===== src/rtl/bnn_weight_loader_if.sv =====
// bnn_weight_loader_if: valid/ready byte stream feeding the weight loader
interface bnn_weight_loader_if;
  logic [7:0] data;
  logic       valid;
  logic       ready;
  modport master (output data, valid, input ready);
  modport slave  (input data, valid, output ready);
endinterface


===== src/rtl/bnn_weight_loader.sv =====
// bnn_weight_loader: buffers weight bytes and issues them as lo/hi nibble pairs to the BNN
module bnn_weight_loader #(
  parameter int NUM_NEURONS = 12,
  parameter int FIFO_DEPTH  = 4,
  parameter int IDX_W       = 5
) (
  input  logic                 clk,
  input  logic                 reset,
  input  logic                 ena,
  input  logic                 start,
  input  logic                 abort,
  bnn_weight_loader_if.slave   stream,
  output logic [3:0]           load_nibble,
  output logic                 load_en,
  output logic [IDX_W-1:0]     neuron_idx,
  output logic                 busy,
  output logic                 done
);
  localparam int AW = $clog2(FIFO_DEPTH);
  localparam int PW = AW + 1;
  localparam logic [IDX_W-1:0] NUM  = IDX_W'(NUM_NEURONS);
  localparam logic [IDX_W-1:0] LAST = IDX_W'(NUM_NEURONS - 1);
  typedef enum logic [1:0] {IDLE, LOAD_LO, LOAD_HI, DONE} state_t;
  state_t           state;
  logic [7:0]       mem [FIFO_DEPTH];
  logic [PW-1:0]    wr_ptr, rd_ptr;
  logic [IDX_W-1:0] accepted;
  logic             full, empty, push;
  logic [7:0]       head;
  assign full         = (wr_ptr - rd_ptr) == PW'(FIFO_DEPTH);
  assign empty        = wr_ptr == rd_ptr;
  assign head         = mem[rd_ptr[AW-1:0]];
  assign stream.ready = ena && busy && !full && (accepted < NUM);
  assign push         = stream.valid && stream.ready && !abort;
  // FIFO storage needs no reset; occupancy lives in the pointers
  always_ff @(posedge clk)
    if (push) mem[wr_ptr[AW-1:0]] <= stream.data;
  // session FSM: pointers, counters and registered nibble outputs
  always_ff @(posedge clk or posedge reset) begin
    if (reset) begin
      state       <= IDLE;
      wr_ptr      <= '0;
      rd_ptr      <= '0;
      accepted    <= '0;
      neuron_idx  <= '0;
      load_nibble <= '0;
      load_en     <= 1'b0;
      busy        <= 1'b0;
      done        <= 1'b0;
    end else if (!ena) begin
      load_en <= 1'b0;
    end else if (abort) begin
      state   <= IDLE;
      wr_ptr  <= '0;
      rd_ptr  <= '0;
      load_en <= 1'b0;
      busy    <= 1'b0;
      done    <= 1'b0;
    end else begin
      if (push) begin
        wr_ptr   <= wr_ptr + PW'(1);
        accepted <= accepted + IDX_W'(1);
      end
      case (state)
        LOAD_LO: begin
          load_en <= !empty;
          if (!empty) begin
            load_nibble <= head[3:0];
            state       <= LOAD_HI;
          end
        end
        LOAD_HI: begin
          load_nibble <= head[7:4];
          load_en     <= 1'b1;
          rd_ptr      <= rd_ptr + PW'(1);
          neuron_idx  <= neuron_idx + IDX_W'(1);
          state       <= (neuron_idx == LAST) ? DONE : LOAD_LO;
          busy        <= neuron_idx != LAST;
          done        <= neuron_idx == LAST;
        end
        default: begin
          load_en <= 1'b0;
          if (start) begin
            state      <= LOAD_LO;
            accepted   <= '0;
            neuron_idx <= '0;
            done       <= 1'b0;
            busy       <= 1'b1;
          end
        end
      endcase
    end
  end
endmodule


===== src/flat_wrapper.sv =====
// flat-port wrapper written by rule: the top's interface ports become plain ports
module bnn_weight_loader_flat 
#(
  parameter int NUM_NEURONS = 12,
  parameter int FIFO_DEPTH  = 4,
  parameter int IDX_W       = 5
)
  (clk, reset, ena, start, abort, load_nibble, load_en, neuron_idx, busy, done, stream_data, stream_valid, stream_ready);
  bnn_weight_loader_if stream_i ();
  input  logic clk;
  input  logic reset;
  input  logic ena;
  input  logic start;
  input  logic abort;
  output logic [3:0] load_nibble;
  output logic load_en;
  output logic [IDX_W-1:0] neuron_idx;
  output logic busy;
  output logic done;
  input wire logic [$bits(stream_i.data)-1:0] stream_data;
  input wire logic [$bits(stream_i.valid)-1:0] stream_valid;
  output wire logic [$bits(stream_i.ready)-1:0] stream_ready;
  assign stream_i.data = stream_data;
  assign stream_i.valid = stream_valid;
  assign stream_ready = stream_i.ready;
  bnn_weight_loader #(.NUM_NEURONS(NUM_NEURONS), .FIFO_DEPTH(FIFO_DEPTH), .IDX_W(IDX_W)) u_core (.clk(clk), .reset(reset), .ena(ena), .start(start), .abort(abort), .stream(stream_i), .load_nibble(load_nibble), .load_en(load_en), .neuron_idx(neuron_idx), .busy(busy), .done(done));
endmodule

===== config.mk =====
export PLATFORM = asap7
export DESIGN_NAME = bnn_weight_loader_flat
export DESIGN_NICKNAME = d
export VERILOG_FILES = /design/src/rtl/bnn_weight_loader_if.sv /design/src/rtl/bnn_weight_loader.sv /design/src/flat_wrapper.sv
export SDC_FILE = /design/constraint.sdc
export NUM_CORES = 1
export LEC_CHECK = 0
export BUFFER_PORTS_ARGS = -buffer_cell BUFx2_ASAP7_75t_R
export CAP_MARGIN = 20
export CORE_MARGIN = 1.2
export CORE_UTILIZATION = 26
export CORNER = TC
export CTS_BUF_LIST = BUFx4_ASAP7_75t_R BUFx8_ASAP7_75t_R BUFx16f_ASAP7_75t_R
export CTS_CLUSTER_SIZE = 8
export DETAILED_ROUTE_END_ITERATION = 8
export MAX_ROUTING_LAYER = M5
export PLACE_DENSITY = 0.43
export RECOVER_POWER = 25
export SLEW_MARGIN = 20
export SYNTH_ARGS = -nofsm -noshare
export SYNTH_HDL_FRONTEND = slang
export SYNTH_SLANG_ARGS = --single-unit
export TNS_END_PERCENT = 5

===== constraint.sdc =====
# times in ps, capacitances in fF
create_clock -name clk -period 310 [get_ports clk]
set_input_delay 31 -clock clk [delete_from_list [all_inputs] [get_ports clk]]
set_output_delay 31 -clock clk [all_outputs]
set_load 5 [all_outputs]

=== After elaboration in Yosys (flattened, before gate mapping) ===
Memories as Yosys holds them, arrays and structs flattened.
Index checks and enable logic that the tools add are counted.

* Register bits: 25
* Bits in latches: 0
* Bits in writable memories: 32
* Bits in read-only memories: 0
* Input bits: 14
* Output and inout port bits: 13
* Memories: 1

* $add $sub $neg: 5
* $mul: 0
* Divide/modulo/power cells: 0
* $lt $le $gt $ge: 1
* Eq/ne operators: 9
* Shift-type cells: 0
* Mux-type cells: 27
* Bitwise logic cells: 2
* Reductions and logical operators: 22

{| class="wikitable"
|+ Memory list
! memory !! words !! width !! rd ports !! clocked after memory_dff !! write ports !! line !! RTL
|-
| u_core.mem || 4 || 8 || 1 || 0 || 1 || bnn_weight_loader.sv:25 || <nowiki>logic [7:0] mem [FIFO_DEPTH];</nowiki>
|}

{| class="wikitable"
|+ Operators with widths
! kind !! count
|-
| 5-bit 2-to-1 mux || 4
|-
| 3-bit 2-to-1 mux || 4
|-
| 5-bit by 1-bit adder with 5-bit output (second input constant) || 2
|-
| 5-bit case mux with 2 select lines || 1
|-
| 1-bit 2-to-1 mux || 8
|-
| 2-bit 2-to-1 mux || 4
|-
| 4-bit case mux with 2 select lines || 1
|-
| 4-bit AND reduction || 2
|-
| 2-bit nonzero test || 4
|-
| 3-bit by 1-bit adder with 3-bit output (second input constant) || 2
|-
| 1-bit case mux with 2 select lines || 3
|-
| 2-bit AND reduction || 3
|-
| 3-bit AND reduction || 2
|-
| 5-bit by 4-bit equality test with 1-bit output (second input constant) || 1
|-
| 1-bit logical AND || 5
|-
| 5-bit by 4-bit < comparator with 1-bit output (second input constant) || 1
|-
| 5-bit by 4-bit != test with 1-bit output (second input constant) || 1
|-
| 4-bit 2-to-1 mux || 1
|-
| 2-bit != test (second input constant) || 2
|-
| 2-bit case mux with 2 select lines || 1
|-
| 4-bit nonzero test || 1
|-
| 3-bit equality test || 1
|-
| 3-bit equality test (second input constant) || 1
|-
| 1-bit zero test || 3
|-
| 7 further kinds || 8
|}

=== Longest topological paths before layout ===
Gate-level depths: netlist (run 1).

* Word-level depth: 10
* Depth in mapped cells: 7

=== Worst setup path before layout (run 1) ===
Ideal clock, no wire load.

* Kind: reg2reg
* From: register u_core.busy
* To: memory u_core.mem[0][7]
* Arrival: 249.5 ps
* Setup slack: 42.5 ps
* Stages on the path, launching flop included: 7
* Period minus slack after synthesis: 267.5 ps
* Cells stage by stage: DFFASRHQNx1 -> INVx1 -> AND4x1 -> AND4x1 -> BUFx3 -> AND3x1 -> AO21x2

* Cells in the longest elaborated chain, start to end: 7

{| class="wikitable"
|+ Ends and longest elaborated chain
! item !! line !! RTL
|-
| start, declared || bnn_weight_loader.sv:16 || <nowiki>output logic busy,</nowiki>
|-
| start signal, assigned || bnn_weight_loader.sv:48 || <nowiki>busy <= 1'b0;</nowiki>
|-
| start signal, assigned || bnn_weight_loader.sv:57 || <nowiki>busy <= 1'b0;</nowiki>
|-
| start signal, assigned || bnn_weight_loader.sv:78 || <nowiki>busy <= neuron_idx != LAST;</nowiki>
|-
| 1-bit logical AND (3 in series) || bnn_weight_loader.sv:33 || <nowiki>assign stream.ready = ena && busy && !full && (accepted < NUM);</nowiki>
|-
| 1-bit logical AND (2 in series) || bnn_weight_loader.sv:34 || <nowiki>assign push = stream.valid && stream.ready && !abort;</nowiki>
|-
| 1-bit 2-to-1 mux || bnn_weight_loader.sv:37 || <nowiki>if (push) mem[wr_ptr[AW-1:0]] <= stream.data;</nowiki>
|-
| 1-bit 2-to-1 mux (not written as such) || bnn_weight_loader.sv:37 ||
|-
| end, declared || bnn_weight_loader.sv:25 ||
|}

No other way between the ends.

=== Worst setup path in the final report (run 1) ===
* From: register u_core.wr_ptr[0]
* To: output stream_ready

* Cells in the longest elaborated chain, start to end: 5

{| class="wikitable"
|+ Ends and longest elaborated chain
! item !! line !! RTL
|-
| start, declared || bnn_weight_loader.sv:26 || <nowiki>logic [PW-1:0] wr_ptr, rd_ptr;</nowiki>
|-
| start signal, assigned || bnn_weight_loader.sv:61 || <nowiki>wr_ptr <= wr_ptr + PW'(1);</nowiki>
|-
| 3-bit subtractor || bnn_weight_loader.sv:30 || <nowiki>assign full = (wr_ptr - rd_ptr) == PW'(FIFO_DEPTH);</nowiki>
|-
| 3-bit equality test || bnn_weight_loader.sv:30 ||
|-
| 1-bit zero test || bnn_weight_loader.sv:33 ||
|-
| 1-bit logical AND (2 in series) || bnn_weight_loader.sv:33 ||
|-
| end, declared || flat_wrapper.sv:22 || <nowiki>output wire logic [$bits(stream_i.ready)-1:0] stream_ready;</nowiki>
|}

No other way between the ends.

==> results of run 1 <==
-- registers in the layout, indices dropped and copies added, names as in the netlist --
| name | count |
|---|---|
| u_core.accepted | 5 |
| u_core.busy | 1 |
| u_core.done | 1 |
| u_core.load_en | 1 |
| u_core.load_nibble | 4 |
| u_core.mem | 32 |
| u_core.neuron_idx | 5 |
| u_core.rd_ptr | 3 |
| u_core.state | 2 |
| u_core.wr_ptr | 3 |
-- logic make-up after synthesis --
logic type	Yosys count	share of synthesized area (%)
xor gates and xnor gates	9	3.33
buffers and inverters	77	9.62
other	1	0.0999
DFF	57	42.9
and+or+nand+nor	110	23.3
AOI/OAI and AO/OA	83	20.1
adders and majority gates	2	0.599
-- metal layers --
metal | GRT usage, % | wire, microns
M7 | - | 0
M6 | - | 0
M5 | 2.46 | 39
M4 | 1.46 | 57
M3 | 9.21 | 421
M2 | 12.8 | 437
-- what timing repair did --
action	in CTS	in global routing
hold endpoints to repair	0	0
gates resized for setup	0	2
endpoints found under the setup margin	0	10
hold buffers	0	0
-- critical path: stages, from the launching register on --
cell and delay [ps]:
DFFASRHQNx1 71, XNOR2x2 46, NAND3x1 30, AND2x2 26, BUFx2 26
-- area by class of cell --
class | instances | area, sq um | area share, %
clock buffer | 12 | 1.52 | 3.00
multi-input combinational | 204 | 20.8 | 41.1
inverter | 60 | 2.64 | 5.22
tie | 25 | 1.09 | 2.16
timing repair buffer | 35 | 2.68 | 5.31
clock inverter | 4 | 0.292 | 0.577
tap | 94 | 2.74 | 5.42
sequential | 57 | 18.8 | 37.2
-- through the flow --
stage          cell area, sq um  setup WS [ps]
2_1_floorplan              44.8           42.5
3_3_place_gp               48.7           8.69
3_5_place_dp               48.7           6.65
4_1_cts                    50.5           1.95
5_1_grt                    50.5           3.67
6_report                   50.5           16.3
-- report_power, final --
part	internal (mW)	switching, mW
clock network	0.0951	0.0872
registers	0.278	0.0381
logic	0.141	0.144
total	0.515	0.270
-- worst max-delay path by stage --
stage | end | slack (ps)
floorplan | u_core.mem[0][7] | 43
global placement | u_core.mem[1][7] | 9
detailed placement | u_core.mem[1][7] | 7
CTS | u_core.mem[1][1] | 2
global route | stream_ready | 4
finish | stream_ready | 16
-- synthesized netlist by cell type (5+ instances only) --
library cell and n:
INVx1 59, DFFHQNx1 32, OA21x2 26, OR3x1 26, DFFASRHQNx1 25, AND3x1 24
NAND2x1 24, OA211x2 18, AO21x2 17, AND2x2 10, AO21x1 10, BUFx2 10
XNOR2x2 7, OAI21x1 6, NOR2x1 5, OR4x1 5
==> summary.txt, run 1 <==
Worst hold path
  – Worst Hold Endpoint: u_core.rd_ptr[2]
  – HP Start: ena
  – Min-Delay Path Class: in -> reg
  – Hold depth: 3

Cells and area
  – Fin cells: 491
  – Share of layout cells above drive strength 1: 35.8%
  – Antenna diode count: 0
  – Nets: 406
  – Commonest non-fill, non-tap cell in the layout: INVx1
  – Commonest cells after routing, fill and taps aside: INVx1 (59), DFFHQNx1 (32), OR3x1 (26), OA21x2 (26), BUFx2 (26)
  – FILL cells: 817
  – Final core utilization: 30.9%
  – Area grow syn2layout: 15.4%

Floorplan
  – Starting Density: 26.7%
  – Core Region: 164 sq um
  – Ports: 27
  – Die Y: 15.4 microns
  – Die ar.: 237 sq um
  – Die W: 15.4 microns
  – Cell Rows: 47

Global routing
  – Largest net degree at the start of global routing: 39
  – Vias in the first global route: 2,850
  – Global-route wire length before repair: 1500 microns
  – GR Overflow Total: 0
  – Aggregate global-route resource usage: 6.85%

Setup path
  – Crit path max fanout: 5
  – CP Launch Type: register
  – Worst R2R Path Depth: 5
  – Critical Path RT: 279 ps
  – Reg2Reg Capture Point: u_core.mem[2][2]
  – Worst Setup SP: u_core.wr_ptr[0]
  – R2R setup slack: 26 ps
  – Setup CP Type: reg -> out
  – Worst Path Arrival: 263 ps
  – RR Startpoint: u_core.accepted[3]
  – Worst setup EP type: output port

Synthesis
  – Post-synth top area cell: DFFASRHQNx1
  – Post-Syn Area: 43.8 sq um
  – Async SR Flop Fraction: 43.9%
  – Yosys top cell area share: 21.6%
  – Register area share after synthesis: 42.9%
  – Yosys warning count: 1
  – Main synth FF type: DFFHQNx1
  – Number of synthesized register bits: 57
  – Top area cells in the synthesized netlist: DFFASRHQNx1 (22%), DFFHQNx1 (21%), OA21x2 (6.1%)
  – Cell variety after synth: 33
  – Average cell area after synthesis: 0.129 sq um
  – Syn Inst Count: 339

Power and ir drop
  – Pwr dens: 15,500 mW/mm^2
  – Leakage: 41.1 nW
  – Max VDD drop: 0.00235 V
  – Total power: 785 uW

STA
  – Setup Skew: 3.87 ps
  – Slew margin rel.: 29.7%
  – Hold Slack: 6.20 ps
  – Endpoints failing hold: 0
  – RSZ-0062 raised after global routing: no
  – Minimum clock period: 294 ps
  – Setup TNS: 0 ps
  – Max Fclk: 3400 MHz
  – Slew Limit Fails: 0
  – Slew @ Worst Pin: 225 ps
  – Final setup fails: 0
  – Final worst-path cycle share: 94.8%

Drt
  – TritonRoute pass-1 iters: 4
  – WL/cell: 1.95 microns
  – ANT nets after route: 0
  – WL final: 955 microns
  – Drt first-iter violations: 81
  – DR DRC count: 0
  – Routed via count: 3,060
  – Via density: 6.23

Clocking
  – CTS max path bufs: 2
  – Post-CTS Setup Bufs: 0
  – Clk sink count: 57
  – Clock latency on the worst-skew pair: 63 ps
  – Reg clk slew, reported paths: 20 ps
  – CTS buffer count: 9
  – CTS H-Tree Depth: 3
  – CTS tree: built
  – Clock Root Buffer: BUFx4

Placed design
  – Post-DP HPWL: 671 microns
  – I/O Buffers: 26
  – Post-placement cell count: 475
  – Routability cong.: 0.568

Status
  – Status: completed

Flow run
  – Max Cap Viol: 0
Note: power is estimated with default switching activity, not from simulation.
==> run 2: changes to the inputs <==
- GPL_TIMING_DRIVEN: unset -> 0
==> run 2 against run 1 <==
Against the previous run:
- via count fell by 0.72%
- fmax shrank 0.50%
- combinational power rose by 2%
- final cell count increased by 2.0%
- count of clock-buffer cells in the layout increased by 1
- worst hold slack improved by 2.7 ps
- cell area up 1.9%
- register-to-register slack got worse by 5 ps
- total power is essentially flat
- critical endpoint unchanged
- largest power group unchanged
==> summary.txt, run 2 (same netlist as run 1, synthesis figures left out) <==
Status
  – Status: completed (unchanged)

Drt
  – WL/cell: 1.91 microns (was 1.95 microns)
  – ANT nets after route: 0 (unchanged)
  – Drt first-iter violations: 44 (was 81)
  – DR DRC count: 0 (unchanged)
  – Via density: 6.06 (was 6.23)
  – Routed via count: 3,038 (was 3,060)
  – TritonRoute pass-1 iters: 4 (unchanged)
  – WL final: 955 microns (unchanged)

Global routing
  – Global-route wire length before repair: 1480 microns (was 1500 microns)
  – GR Overflow Total: 0 (unchanged)
  – Largest net degree at the start of global routing: 26 (was 39)
  – Aggregate global-route resource usage: 6.67% (was 6.85%)
  – Vias in the first global route: 2,831 (was 2,850)

Cells and area
  – Final core utilization: 31.5% (was 30.9%)
  – Commonest cells after routing, fill and taps aside: INVx1 (59), BUFx2 (36), DFFHQNx1 (32) (was INVx1 (59), DFFHQNx1 (32), OR3x1 (26), OA21x2 (26), BUFx2 (26))
  – Max reg flops: 32 (unchanged)
  – Commonest non-fill, non-tap cell in the layout: INVx1 (unchanged)
  – Share of layout cells above drive strength 1: 36.9% (was 35.8%)
  – Area grow syn2layout: 17.6% (was 15.4%)
  – Nets: 417 (was 406)
  – Antenna diode count: 0 (unchanged)

Setup path
  – Worst Path Arrival: 264 ps (was 263 ps)
  – Critical Path RT: 279 ps (about the same)
  – Setup CP Type: reg -> out (unchanged)
  – Worst setup EP type: output port (unchanged)
  – Crit path max fanout: 5 (unchanged)
  – CP Launch Type: register (unchanged)

Power and ir drop
  – Pint: 522 uW (was 515 uW)
  – Sw Share: 33.5% (was 34.4%)
  – Clock power frac: 23.0% (was 23.2%)
  – Leakage: 43.0 nW (was 41.1 nW)
  – Sw power: 263 uW (was 270 uW)
  – Comb power frac: 37.1% (was 36.4%)
  – Sequential share of power: 40.0% (was 40.3%)
  – Pwr dens: 15,200 mW/mm^2 (was 15,500 mW/mm^2)
  – Max VDD drop: 0.00226 V (was 0.00235 V)

STA
  – Setup TNS: 0 ps (unchanged)
  – Minimum clock period: 295 ps (was 294 ps)
  – Slew Limit Fails: 0 (unchanged)
  – Final setup fails: 0 (unchanged)
  – Setup Skew: 4.46 ps (was 3.87 ps)
  – Final worst-path cycle share: 95.2% (was 94.8%)
  – RSZ-0062 raised after global routing: no (unchanged)
  – Slew @ Worst Pin: 219 ps (was 225 ps)
  – Slew margin rel.: 31.6% (was 29.7%)
  – Endpoints failing hold: 0 (unchanged)
  – Max Fclk: 3390 MHz (was 3400 MHz)

Floorplan
  – Starting Density: 26.7% (unchanged)
  – Die W: 15.4 microns (unchanged)
  – Core Region: 164 sq um (unchanged)
  – Ports: 27 (unchanged)
  – Cell Rows: 47 (unchanged)
  – Die ar.: 237 sq um (unchanged)
  – Die Y: 15.4 microns (unchanged)

Clocking
  – CTS buffer count: 9 (unchanged)
  – Clock Root Buffer: BUFx4 (unchanged)
  – CTS max path bufs: 2 (unchanged)
  – CTS H-Tree Depth: 3 (unchanged)
  – Clock latency on the worst-skew pair: 62 ps (was 63 ps)
  – Clk sink count: 57 (unchanged)
  – CTS tree: built (unchanged)
  – Reg clk slew, reported paths: 21 ps (was 20 ps)

Placed design
  – I/O Buffers: 25 (was 26)
  – Post-DP HPWL: 688 microns (was 671 microns)
  – Routability cong.: 0.564 (was 0.568)

Worst hold path
  – Min-Delay Path Class: in -> reg (unchanged)

Flow run
  – Max Cap Viol: 0 (unchanged)
[run 2: cell count changes in the layout (fill, tap and decap cells not counted), sizes merged]
cell | previous run | this run
INV | 64 | 62
BUF | 47 | 59
[run 2: critical path, stage by stage (launching register included)]
cell         delay [ps]
DFFASRHQNx1          72
XNOR2x2              46
NAND3x1              30
AND2x2               25
BUFx2                26
[run 2: layout make-up]
type | count | area (sq um)
fillers | 813 | 112
multi-input cells | 204 | 20.7
flip-flops and latches | 57 | 18.8
well taps | 94 | 2.74
inverters | 60 | 2.64
repair buffers | 29 | 2.16
clock buffers | 13 | 1.62
plain buffers | 17 | 1.57
tie cells | 25 | 1.09
clock inverters | 2 | 0.146
[run 2: final timing paths]
path	startpoint	slack, ps	to	depth (start not counted)
worst min register to register	u_core.done	58	u_core.done	1
worst max-delay path	u_core.wr_ptr[0]	15	stream_ready	4
min in group asynchronous	reset	22	u_core.load_nibble[2]	2
worst max register to register	u_core.accepted[3]	21	u_core.wr_ptr[2]	7
worst min-delay path	ena	9	u_core.rd_ptr[2]	3
max in group asynchronous	reset	249	u_core.wr_ptr[2]	2
[run 2: metal layers]
metal / routed length, microns / track usage [%] / up-vias
M5: 32 / 1.82 / 0
M1: - / - / 1229
M4: 68 / 1.90 / 26
M3: 408 / 8.60 / 107
M6: 0 / - / 0
M2: 445 / 12.9 / 1676
M7: 0 / - / -
[run 2: metrics by stage]
step	cells	hold slack [ps]	total power, mW	setup slack (ps)	cell area [sq um]
floorplan	363	48.5	0.560	42.5	44.8
global placement	482	58.2	0.609	29.8	49.4
detailed placement	482	58.6	0.609	30.2	49.4
CTS	498	7.93	0.788	8.96	51.2
global route	501	7.37	0.816	5.21	51.5
finish	501	8.85	0.785	14.8	51.5
[run 2: what timing repair did]
action	4_1_cts	5_1_grt
endpoints found under the setup margin	0	1
hold buffers	1	0
endpoints found under the hold margin	4	0
setup buffers	0	3
gates resized for setup	0	0
[run 2: power groups by stage]
stage               Combinational, mW  Clock, mW  Sequential, mW
finish                          0.291      0.180           0.314
global route                    0.307      0.191           0.317
CTS                             0.288      0.185           0.315
detailed placement              0.287          0           0.322
global placement                0.286          0           0.322
floorplan                       0.242          0           0.318
